===== src/rtl/fir_pkg.sv =====
// fir_pkg: shared defaults, stream state encoding and ring-address helper for fir_circmem_mc
package fir_pkg;
  localparam int DWIDTH_DEF = 16;
  localparam int AWIDTH_DEF = 6;
  localparam logic [0:0] IDLE = 1'b0;
  localparam logic [0:0] STREAM = 1'b1;
  // the newest sample sits one slot behind the write pointer
  function automatic int unsigned age_addr(input int unsigned wp, input int unsigned age, input int unsigned aw);
    return (wp - 32'd1 - age) & ((32'd1 << aw) - 32'd1);
  endfunction
endpackage


===== src/rtl/fir_circmem_mc_if.sv =====
// fir_circmem_mc_if: sample input and tap-stream output handshakes of the circular buffer
interface fir_circmem_mc_if import fir_pkg::*; #(
  parameter int DWIDTH = DWIDTH_DEF,
  parameter int AWIDTH = AWIDTH_DEF,
  parameter int NCH = 2
);
  localparam int CH_W = NCH > 1 ? $clog2(NCH) : 1;
  logic in_valid;
  logic in_ready;
  logic [CH_W-1:0] in_ch;
  logic [DWIDTH-1:0] in_data;
  logic sym_en;
  logic out_valid;
  logic out_ready;
  logic [DWIDTH-1:0] out_data_a;
  logic [DWIDTH-1:0] out_data_b;
  logic [AWIDTH-1:0] out_tap;
  logic [CH_W-1:0] out_ch;
  logic out_last;
  modport master (
    output in_valid, in_ch, in_data, sym_en, out_ready,
    input in_ready, out_valid, out_data_a, out_data_b, out_tap, out_ch, out_last
  );
  modport slave (
    input in_valid, in_ch, in_data, sym_en, out_ready,
    output in_ready, out_valid, out_data_a, out_data_b, out_tap, out_ch, out_last
  );
endinterface


===== src/rtl/fir_tap_seq.sv =====
// fir_tap_seq: tap counter, beat-count end detection and output-register advance/stall control
module fir_tap_seq #(
  parameter int AWIDTH = 6
) (
  input  logic clk,
  input  logic rst_n,
  input  logic flush,
  input  logic start,
  input  logic active,
  input  logic sym,
  input  logic out_valid,
  input  logic out_ready,
  input  logic out_last,
  output logic load,
  output logic last_k,
  output logic [AWIDTH-1:0] k
);
  localparam int DEPTH = 2 ** AWIDTH;
  logic [AWIDTH-1:0] count_m1;
  assign count_m1 = sym ? AWIDTH'(DEPTH / 2 - 1) : AWIDTH'(DEPTH - 1);
  // once the last beat sits in the output register nothing more is loaded
  assign load = active && (!out_valid || (out_ready && !out_last));
  assign last_k = k == count_m1;
  always_ff @(posedge clk or negedge rst_n)
    if (!rst_n) k <= '0;
    else if (flush || start) k <= '0;
    else if (load) k <= k + 1'b1;
endmodule


===== src/rtl/fir_circmem_mc.sv =====
// fir_circmem_mc: per-channel sample rings streaming tap history (optionally folded) to a FIR MAC
module fir_circmem_mc import fir_pkg::*; #(
  parameter int DWIDTH = DWIDTH_DEF,
  parameter int AWIDTH = AWIDTH_DEF,
  parameter int NCH = 2
) (
  input logic clk,
  input logic rst_n,
  input logic flush,
  fir_circmem_mc_if.slave bus
);
  localparam int DEPTH = 2 ** AWIDTH;
  localparam int CH_W = NCH > 1 ? $clog2(NCH) : 1;
  localparam logic [AWIDTH:0] FULL = (AWIDTH + 1)'(DEPTH);
  logic [DWIDTH-1:0] mem [NCH][DEPTH];
  logic [AWIDTH-1:0] wptr [NCH];
  logic [AWIDTH:0] fill [NCH];
  logic [0:0] state;
  logic [CH_W-1:0] cur_ch;
  logic cur_sym, cur_ok;
  logic accept, in_ok, load, last_k, done;
  logic [AWIDTH-1:0] k, wp_cur, addr_a, addr_b, age_b;
  logic [AWIDTH:0] fill_cur;
  logic [DWIDTH-1:0] data_a, data_b, out_data_a, out_data_b;
  logic out_valid, out_last;
  logic [AWIDTH-1:0] out_tap;
  logic [CH_W-1:0] out_ch;
  assign bus.in_ready = state == IDLE && !flush;
  assign accept = bus.in_valid && bus.in_ready;
  assign in_ok = 32'(bus.in_ch) < NCH;
  assign done = state == STREAM && out_valid && bus.out_ready && out_last;
  assign wp_cur = cur_ok ? wptr[cur_ch] : '0;
  assign fill_cur = cur_ok ? fill[cur_ch] : '0;
  assign age_b = ~k;
  assign addr_a = AWIDTH'(age_addr(32'(wp_cur), 32'(k), AWIDTH));
  assign addr_b = AWIDTH'(age_addr(32'(wp_cur), 32'(age_b), AWIDTH));
  // ages at or beyond the fill count read as zero history
  assign data_a = cur_ok && {1'b0, k} < fill_cur ? mem[cur_ch][addr_a] : '0;
  assign data_b = cur_sym && cur_ok && {1'b0, age_b} < fill_cur ? mem[cur_ch][addr_b] : '0;
  assign bus.out_valid = out_valid;
  assign bus.out_data_a = out_data_a;
  assign bus.out_data_b = out_data_b;
  assign bus.out_tap = out_tap;
  assign bus.out_ch = out_ch;
  assign bus.out_last = out_last;
  fir_tap_seq #(.AWIDTH(AWIDTH)) u_seq (
    .clk(clk), .rst_n(rst_n), .flush(flush), .start(accept), .active(state == STREAM),
    .sym(cur_sym), .out_valid(out_valid), .out_ready(bus.out_ready), .out_last(out_last),
    .load(load), .last_k(last_k), .k(k)
  );
  always_ff @(posedge clk)
    if (accept && in_ok) mem[bus.in_ch][wptr[bus.in_ch]] <= bus.in_data;
  always_ff @(posedge clk or negedge rst_n)
    if (!rst_n) for (int i = 0; i < NCH; i++) begin
      wptr[i] <= '0;
      fill[i] <= '0;
    end
    else if (flush) for (int i = 0; i < NCH; i++) begin
      wptr[i] <= '0;
      fill[i] <= '0;
    end
    else if (accept && in_ok) begin
      wptr[bus.in_ch] <= wptr[bus.in_ch] + 1'b1;
      fill[bus.in_ch] <= fill[bus.in_ch] == FULL ? FULL : fill[bus.in_ch] + 1'b1;
    end
  always_ff @(posedge clk or negedge rst_n)
    if (!rst_n) begin
      state <= IDLE;
      cur_ch <= '0;
      cur_sym <= 1'b0;
      cur_ok <= 1'b0;
      out_valid <= 1'b0;
      out_data_a <= '0;
      out_data_b <= '0;
      out_tap <= '0;
      out_ch <= '0;
      out_last <= 1'b0;
    end else if (flush) begin
      state <= IDLE;
      out_valid <= 1'b0;
      out_last <= 1'b0;
    end else begin
      if (accept) begin
        state <= STREAM;
        cur_ch <= bus.in_ch;
        cur_sym <= bus.sym_en;
        cur_ok <= in_ok;
      end
      if (load) begin
        out_valid <= 1'b1;
        out_data_a <= data_a;
        out_data_b <= data_b;
        out_tap <= k;
        out_ch <= cur_ch;
        out_last <= last_k;
      end else if (done) begin
        state <= IDLE;
        out_valid <= 1'b0;
        out_last <= 1'b0;
      end
    end
endmodule


===== src/flat_wrapper.sv =====
// flat-port wrapper written by rule: the top's interface ports become plain ports
module fir_circmem_mc_flat import fir_pkg::*;
#(
  parameter int DWIDTH = DWIDTH_DEF,
  parameter int AWIDTH = AWIDTH_DEF,
  parameter int NCH = 2
)
  (clk, rst_n, flush, bus_in_valid, bus_in_ch, bus_in_data, bus_sym_en, bus_out_ready, bus_in_ready, bus_out_valid, bus_out_data_a, bus_out_data_b, bus_out_tap, bus_out_ch, bus_out_last);
  fir_circmem_mc_if #(.DWIDTH(DWIDTH), .AWIDTH(AWIDTH), .NCH(NCH)) bus_i ();
  input logic clk;
  input logic rst_n;
  input logic flush;
  input wire logic [$bits(bus_i.in_valid)-1:0] bus_in_valid;
  input wire logic [$bits(bus_i.in_ch)-1:0] bus_in_ch;
  input wire logic [$bits(bus_i.in_data)-1:0] bus_in_data;
  input wire logic [$bits(bus_i.sym_en)-1:0] bus_sym_en;
  input wire logic [$bits(bus_i.out_ready)-1:0] bus_out_ready;
  output wire logic [$bits(bus_i.in_ready)-1:0] bus_in_ready;
  output wire logic [$bits(bus_i.out_valid)-1:0] bus_out_valid;
  output wire logic [$bits(bus_i.out_data_a)-1:0] bus_out_data_a;
  output wire logic [$bits(bus_i.out_data_b)-1:0] bus_out_data_b;
  output wire logic [$bits(bus_i.out_tap)-1:0] bus_out_tap;
  output wire logic [$bits(bus_i.out_ch)-1:0] bus_out_ch;
  output wire logic [$bits(bus_i.out_last)-1:0] bus_out_last;
  assign bus_i.in_valid = bus_in_valid;
  assign bus_i.in_ch = bus_in_ch;
  assign bus_i.in_data = bus_in_data;
  assign bus_i.sym_en = bus_sym_en;
  assign bus_i.out_ready = bus_out_ready;
  assign bus_in_ready = bus_i.in_ready;
  assign bus_out_valid = bus_i.out_valid;
  assign bus_out_data_a = bus_i.out_data_a;
  assign bus_out_data_b = bus_i.out_data_b;
  assign bus_out_tap = bus_i.out_tap;
  assign bus_out_ch = bus_i.out_ch;
  assign bus_out_last = bus_i.out_last;
  fir_circmem_mc #(.DWIDTH(DWIDTH), .AWIDTH(AWIDTH), .NCH(NCH)) u_core (.clk(clk), .rst_n(rst_n), .flush(flush), .bus(bus_i));
endmodule

===== config.mk =====
export PLATFORM = ihp-sg13g2
export DESIGN_NAME = fir_circmem_mc_flat
export DESIGN_NICKNAME = d
export VERILOG_FILES = /design/src/rtl/fir_pkg.sv /design/src/rtl/fir_circmem_mc_if.sv /design/src/rtl/fir_tap_seq.sv /design/src/rtl/fir_circmem_mc.sv /design/src/flat_wrapper.sv
export SDC_FILE = /design/constraint.sdc
export NUM_CORES = 2
export LEC_CHECK = 0
export BUFFER_PORTS_ARGS = -buffer_cell sg13g2_buf_2
export CAP_MARGIN = 25
export CELL_PAD_IN_SITES_DETAIL_PLACEMENT = 1
export CELL_PAD_IN_SITES_GLOBAL_PLACEMENT = 1
export CORE_UTILIZATION = 47
export DETAILED_ROUTE_END_ITERATION = 8
export GPL_TIMING_DRIVEN = 0
export PLACE_DENSITY = 0.76
export SLEW_MARGIN = 20
export SYNTH_ARGS = -nofsm -noshare
export SYNTH_HDL_FRONTEND = slang
export SYNTH_SLANG_ARGS = --single-unit

===== constraint.sdc =====
create_clock -name clk -period 6.2 [get_ports clk]
set_input_delay 0.31 -clock clk [delete_from_list [all_inputs] [get_ports clk]]
set_output_delay 0.31 -clock clk [all_outputs]
set_load 0.02 [all_outputs]

Word-level counts from Yosys, hierarchy flattened
Memories as Yosys holds them, arrays and structs flattened.
Index checks and enable logic that the tools add are counted.
- register bits: 77
- bits in latches: 0
- memory bits (writable): 2048
- memory bits (read-only): 0
- input port bits: 23
- logic and storage cells: 112
- memories kept: 1
- $add $sub $neg: 6
- $mul: 0
- divide/modulo/power cells: 0
- order comparisons: 9
- eq/ne operators: 2
- shift operators: 0
- muxes and demuxes: 49
- bitwise gates (word level): 8
- reductions and logical operators: 22
- memories (name ; words ; width ; read ports ; clocked after Yosys merged registers in ; write ports ; line ; text):
    u_core.mem ; 2 ; 1024 ; 1 ; 0 ; 1 ; fir_circmem_mc.sv:15 ; logic [DWIDTH-1:0] mem [NCH][DEPTH];
- operator list (cell ; count):
    1024-bit 2-to-1 mux ; 1
    16-bit binary-select mux with 6-bit select ; 2
    16-bit 2-to-1 mux ; 7
    16-bit demux with 6-bit select ; 1
    6-bit 2-to-1 mux ; 11
    7-bit 2-to-1 mux ; 9
    14-bit 2-to-1 mux ; 2
    12-bit 2-to-1 mux ; 2
    7-bit >= comparator (second input constant) ; 3
    6-bit NOT with 7-bit output ; 3
    14-bit bitwise mux ; 1
    6-bit by 7-bit less-than comparator with 1-bit output ; 2
    6-bit by 1-bit adder with 6-bit output (second input constant) ; 2
    12-bit bitwise mux ; 1
    1-bit logical AND ; 12
    6-bit subtractor ; 2
    1-bit 2-to-1 mux ; 10
    7-bit by 1-bit adder with 7-bit output (second input constant) ; 1
    7-bit demux with 1-bit select ; 1
    7-bit equality test (second input constant) ; 1
    7-bit by 1-bit less-than comparator with 1-bit output (second input constant) ; 1
    6-bit demux with 1-bit select ; 1
    6-bit equality test ; 1
    6-bit NOT ; 1
    10 further kinds ; 18

Depth between registers and ports, before layout
- depth in word-level cells: 12
- mapped depth: 19
- gate-level depth less buffers: 10

Cells and area by module
A second synthesis with hierarchy kept.
- cell total of the unflattened synthesis: 7205
- area, all modules: 207650.1 µm²
- by module, submodules not included (module ; instances ; cells an instance ; area each (µm²)):
    fir_circmem_mc ; 1 ; 7167 ; 207033.2
    fir_tap_seq ; 1 ; 38 ; 616.9

Least setup slack after synthesis
No wires, ideal clock.
- path kind: flip-flop to flip-flop
- start: register u_core.wptr[0] (netlist name)
- end: register u_core.out_data_b[14] (netlist: u_core.bus.out_data_b[14])
- arrival: 2.033 ns
- required time: 6.083 ns
- path slack: 4.050 ns
- cell stages (with the launch flop): 19
- path buffers: 8
- path through: dfrbpq_1 > buf_8 > buf_16 > mux2_2 > buf_8 > and3_2 > buf_8 > a221oi_1 > buf_4 > a22oi_1 > buf_4 > a22oi_1 > o21ai_1 > xor2_1 > buf_8 > buf_16 > mux2_1 > a221oi_1 > a21o_1
- longest elaborated chain between the ends: 11
- ends and longest elaborated chain (item ; line ; text):
    from (decl) ; fir_circmem_mc.sv:16 ; logic [AWIDTH-1:0] wptr [NCH];
    from (signal, indexed assignment) ; fir_circmem_mc.sv:63 ; wptr[bus.in_ch] <= wptr[bus.in_ch] + 1'b1;
    6-bit 2-to-1 mux (implied by the code) (3 in series) ; fir_circmem_mc.sv:32 ; assign wp_cur = cur_ok ? wptr[cur_ch] : '0;
    6-bit 2-to-1 mux ; fir_circmem_mc.sv:32 ;
    6-bit by 1-bit subtractor with 6-bit output ; fir_pkg.sv:9 ; return (wp - 32'd1 - age) & ((32'd1 << aw) - 32'd1);
    6-bit subtractor ; fir_pkg.sv:9 ;
    6-bit NOT with 7-bit output (implied by the code) ; fir_circmem_mc.sv:39 ; assign data_b = cur_sym && cur_ok && {1'b0, age_b} < fill_cur ? mem[cur_ch][addr_b] : '0;
    16-bit binary-select mux with 6-bit select ; fir_circmem_mc.sv:39 ;
    16-bit 2-to-1 mux (implied by the code) (2 in series) ; fir_circmem_mc.sv:39 ;
    16-bit 2-to-1 mux ; fir_circmem_mc.sv:39 ;
    to (signal assigned) ; fir_circmem_mc.sv:92 ; out_data_b <= data_b;
    to (decl) ; fir_circmem_mc.sv:24 ; logic [DWIDTH-1:0] data_a, data_b, out_data_a, out_data_b;
Every way passes these cells. The select of a mux whose other input is x is not followed.
A chain may end at the register's enable or synchronous reset.

Final worst setup path
- start: register u_core.cur_ch
- end: register u_core.out_data_a[6] (netlist: u_core.bus.out_data_a[6])
- longest elaborated chain between the ends: 12
- elaborated cells between the ends (all ways): 19
- ends and longest elaborated chain (item ; line ; text):
    from (decl) ; fir_circmem_mc.sv:19 ; logic [CH_W-1:0] cur_ch;
    from (signal assigned) ; fir_circmem_mc.sv:85 ; cur_ch <= bus.in_ch;
    1-bit NOT with 2-bit output (implied by the code) ; fir_circmem_mc.sv:32, fir_circmem_mc.sv:33 ;
    6-bit 2-to-1 mux (implied by the code) (3 in series) ; fir_circmem_mc.sv:32 ;
    6-bit 2-to-1 mux ; fir_circmem_mc.sv:32 ;
    6-bit by 1-bit subtractor with 6-bit output ; fir_pkg.sv:9 ;
    6-bit subtractor ; fir_pkg.sv:9 ;
    6-bit NOT with 7-bit output (implied by the code) ; fir_circmem_mc.sv:38 ; assign data_a = cur_ok && {1'b0, k} < fill_cur ? mem[cur_ch][addr_a] : '0;
    16-bit binary-select mux with 6-bit select ; fir_circmem_mc.sv:38 ;
    16-bit 2-to-1 mux (implied by the code) (2 in series) ; fir_circmem_mc.sv:38 ;
    16-bit 2-to-1 mux (*) ; fir_circmem_mc.sv:38 ;
    to (signal assigned) ; fir_circmem_mc.sv:91 ; out_data_a <= data_a;
    to (decl) ; fir_circmem_mc.sv:24 ;
Mark *: on every way between the ends. The rest lies on a longest branch, timed or not. The select of a mux whose other input is x is not followed.

==> results.txt <==
----------------------------------------------------
[Routing]
  Detailed-route via count ... between 80k and 90k
  Total wire length ... a little over 700000 um
  DRC Markers ... 0
  1st-iter DRT viols ... 7934
  Routed wirelength normalized by instance count ... 68.2 um
  Remaining antenna violation count ... 0
  Total iterations of the first detailed-routing run ... 5
  Per-cell via count in the routed design ... about 7.5

[Run]
  # Max-Cap Violations ... 0

[Min path]
  Worst hold start ... u_core.bus.out_tap[0]
  Class of the tightest hold or removal check ... reg2reg
  Hold Path Cell Cnt ... 2
  Endpoint, Worst Hold ... u_core.bus.out_tap[0]

[Setup path]
  Signal arrival time at the worst endpoint ... between 4000 and 5000 ps
  Count of cells along the worst register-to-register path ... 16
  Crit path launch type ... flop
  Max FO, Critical Path ... 8
  Worst reg2reg startpoint ... u_core.cur_ch
  Reg2Reg Capture Point ... u_core.bus.out_data_a[6]
  Kind of end point of the critical path ... flop
  Required time of the critical path ... between 6000 and 7000 ps
  Setup Crit Path Kind ... reg2reg
  Slack of the worst reg-to-reg path ... roughly 1800 ps

[GRT]
  Largest net degree at the start of global routing ... 17
  Number of global-route vias before repair ... 79.9k
  Global-route wire length before repair ... ~930000 um
  Initial antenna violation count ... 43
  Gr ovfl total ... 0
  Overall track demand over capacity in global routing ... ~18%

[Cells and area]
  Commonest cells after routing, fill and taps aside ... sg13g2_mux2_1, sg13g2_dfrbpq_1, sg13g2_tiehi, sg13g2_mux4_1, sg13g2_buf_1
  Area added between synthesis and finish ... 18.0%
  Leading cell type in the layout, fill and taps excluded ... sg13g2_mux2_1
  Filler Cell Count ... between 20k and 25k
  Final core utilization ... a little under three fifths
  Final non-filler cell area ... ~0.25 mm^2
  Total number of nets in the final design ... around 11k
  Fraction of layout instances using a drive strength above 1 ... a little under a tenth

[Timing]
  Share of the clock period used by the worst path ... roughly 70%
  Max-Slew Margin vs Limit ... 63.4%
  Worst Hold Slack ... about 280 ps
  Final critical-path required period ... about 4400 ps
  Transition time at the pin with the least slew margin ... between 900 and 1000 ps
  Fin. max-slew vios ... 0
  Slack of the critical path ... about 1800 ps
  Setup repair after global routing missed its margin ... no
  Final-report setup violation count ... 0
  Sum Neg Setup Slack ... 0 ps
  Hold Vio Cnt, Final ... 0
  Worst clock skew ... around 22 ps
  Max frequency ... between 0.2 and 0.25 GHz
  Max-fanout violation count ... 11

[Pwr]
  Static power due to leakage ... about 13 uW
  Cell Pwr Density ... ~160 mW/mm^2
  Max VDD drop ... about 4.6 mV

[Synthesis]
  YS warnings ... 1
  Seq/Total Area, Yosys ... between 40% and 50%
  Netlist area before placement ... between 0.2 and 0.25 mm^2
  Number of flip-flops and latches in the synthesized netlist ... roughly 2.1k
  Cells after synthesis ... approximately 7.4k
  Mapped Avg Cell Area ... approximately 28 um^2
  Unique masters post-synth ... 40

[Status]
  Outcome ... finished, violations left
  Failing checks ... fanout limit

[Clock network]
  Root Buffer ... sg13g2_buf_16
  Maximum level of the CTS H-tree ... 6
  Buffer count from post-CTS setup fixing ... 0
  Worst-path clk slew ... approximately 30 ps
  CTS tree ... built
  TritonCTS sink count ... approximately 2.1k
  Deepest clock path buffer count ... 4
  Num CTS Buffers ... approximately 350
  Latest clock arrival within the worst-skew pair ... approximately 500 ps

[Placed design]
  Post-Place Setup Slack ... 1770 ps
  Placed cell area ... 0.230 mm^2
  # port buffers ... 46
  Routability cong. ... about 0.65
  DP Wirelength ... 600000 um

[Floorplanning]
  Number of standard-cell rows in the floorplan ... about 180
  Initial standard-cell utilization of the core ... a little under half
  Horizontal extent of the die ... between 700 and 800 um
  Die span in y ... 702 um
  Tapcell count ... 0
  Core footprint ... around 0.44 mm^2
  Boundary pin count ... 65
  Die footprint ... 0.493 mm^2

----------------------------------------------------
-- metal layers --
metal	part of all wire (%)	vias up	GRT usage (%)	wire (um)
Metal5	1.6	-	0.805	11300
Metal4	9.4	326	3.88	68000
Metal3	45	3938	30.0	325000
Metal2	44	40100	39.3	319000
Metal1	-	35700	-	-
-- area by class of cell --
cell class,count,area [um^2],area share (%)
Antenna cell,40,218,0.0881
Tie cell,2048,14900,6.01
Buffer,962,9570,3.87
Clock buffer,378,17100,6.93
Timing Repair Buffer,740,5580,2.26
Inverter,143,784,0.317
Multi-Input combinational cell,4169,94900,38.4
Sequential cell,2125,104000,42.1
-- power breakdown --
group | internal (uW) | switching [uW]
clock | 8860 | 4630
sequential | 18800 | 91.4
combinational | 3990 | 3250
total | 31600 | 7970
-- repair_timing --
| action | 4_1_cts | 5_1_grt |
|---|---|---|
| hold buffers | 5 | 0 |
| hold endpoints to repair | 5 | 0 |
| gates resized for setup | 0 | 0 |
-- flip-flops by register name, summed over array words and instances, names as in the netlist --
| name | cells |
|---|---|
| u_core.bus.out_data_b | 16 |
| u_core.fill | 14 |
| u_core.mem | 2048 |
| u_core.state | 1 |
| u_core.cur_ok | 1 |
| u_core.cur_ch | 1 |
| u_core.bus.out_ch | 1 |
| u_core.bus.out_valid | 1 |
| u_core.bus.out_tap | 6 |
| u_core.wptr | 12 |
| u_core.cur_sym | 1 |
| u_core.bus.out_last | 1 |
| u_core.u_seq.k | 6 |
| u_core.bus.out_data_a | 16 |
-- how the worst max path moves through the flow --
stage	slack, ps	cells past startpoint	to	from
final	1850	16	u_core.bus.out_data_a[6]	u_core.cur_ch
after global routing	1550	16	u_core.bus.out_data_a[6]	u_core.cur_ch
after CTS	1720	16	u_core.bus.out_data_a[6]	u_core.cur_ch
after detailed placement	1770	16	u_core.bus.out_data_a[6]	u_core.cur_ch
after global placement	2560	15	u_core.bus.out_data_a[14]	u_core.wptr[0]
after floorplan	4050	18	u_core.bus.out_data_b[14]	u_core.wptr[0]
-- worst max-delay path: stages (launching register included) --
cell and delay, ps:
sg13g2_dfrbpq_1 190, sg13g2_buf_8 90, sg13g2_buf_8 70, sg13g2_buf_1 210
sg13g2_buf_8 140, sg13g2_buf_1 230, sg13g2_buf_8 190, sg13g2_buf_8 130
sg13g2_buf_2 250, sg13g2_buf_1 660, sg13g2_buf_1 300, sg13g2_buf_1 460
sg13g2_mux4_1 440, sg13g2_mux4_1 360, sg13g2_mux2_1 180, sg13g2_o21ai_1 170
sg13g2_a22oi_1 90
-- synthesized netlist by cell type, drive strengths merged --
cell type | number | share of area, %
mux2 | 2165 | 19
dfrbpq | 2125 | 50
mux4 | 1281 | 23
buf | 962 | 4.6
inv | 143 | 0.37
nor2 | 137 | 0.48
nand2 | 128 | 0.45
o21ai | 87 | 0.38
nand3 | 59 | 0.26
and2 | 54 | 0.23
a21o | 40 | 0.24
a22oi | 37 | 0.19
a21oi | 27 | 0.13
xnor2 | 26 | 0.18
a221oi | 24 | 0.17
nand2b | 23 | 0.10
xor2 | 22 | 0.15
nor3 | 11 | 0.051
nor4 | 11 | 0.068
and3 | 9 | 0.055
or2 | 9 | 0.039
nand3b | 7 | 0.042
nor2b | 5 | 0.022
nand4 | 4 | 0.021
and4 | 1 | 0.0069
or3 | 1 | 0.0061
or4 | 1 | 0.0069
tiehi | 1 | 0.0035
-- metrics by stage --
stage | power, uW | instances
4_1_cts | 39300 | 10600
6_report | 39600 | 10600
5_1_grt | 40000 | 10600
3_3_place_gp | 25600 | 9493
3_5_place_dp | 26100 | 10200
2_1_floorplan | 23900 | 9447
-- cells by family (layout without fill, tap and decap cells) --
kind of cell / count (synthesis) / in the layout / share of synthesized area [%]
AOI/OAI and AO/OA: 215 / 215 / 1.10
muxes: 3446 / 3446 / 42.1
other: 1 / 2088 / 0.00347
xor gates and xnor gates: 48 / 48 / 0.333
and+or+nand+nor: 460 / 460 / 1.83
buffers and inverters: 1105 / 2223 / 4.94
DFF: 2125 / 2125 / 49.7
No activity file was read; power rests on OpenSTA's default activity.
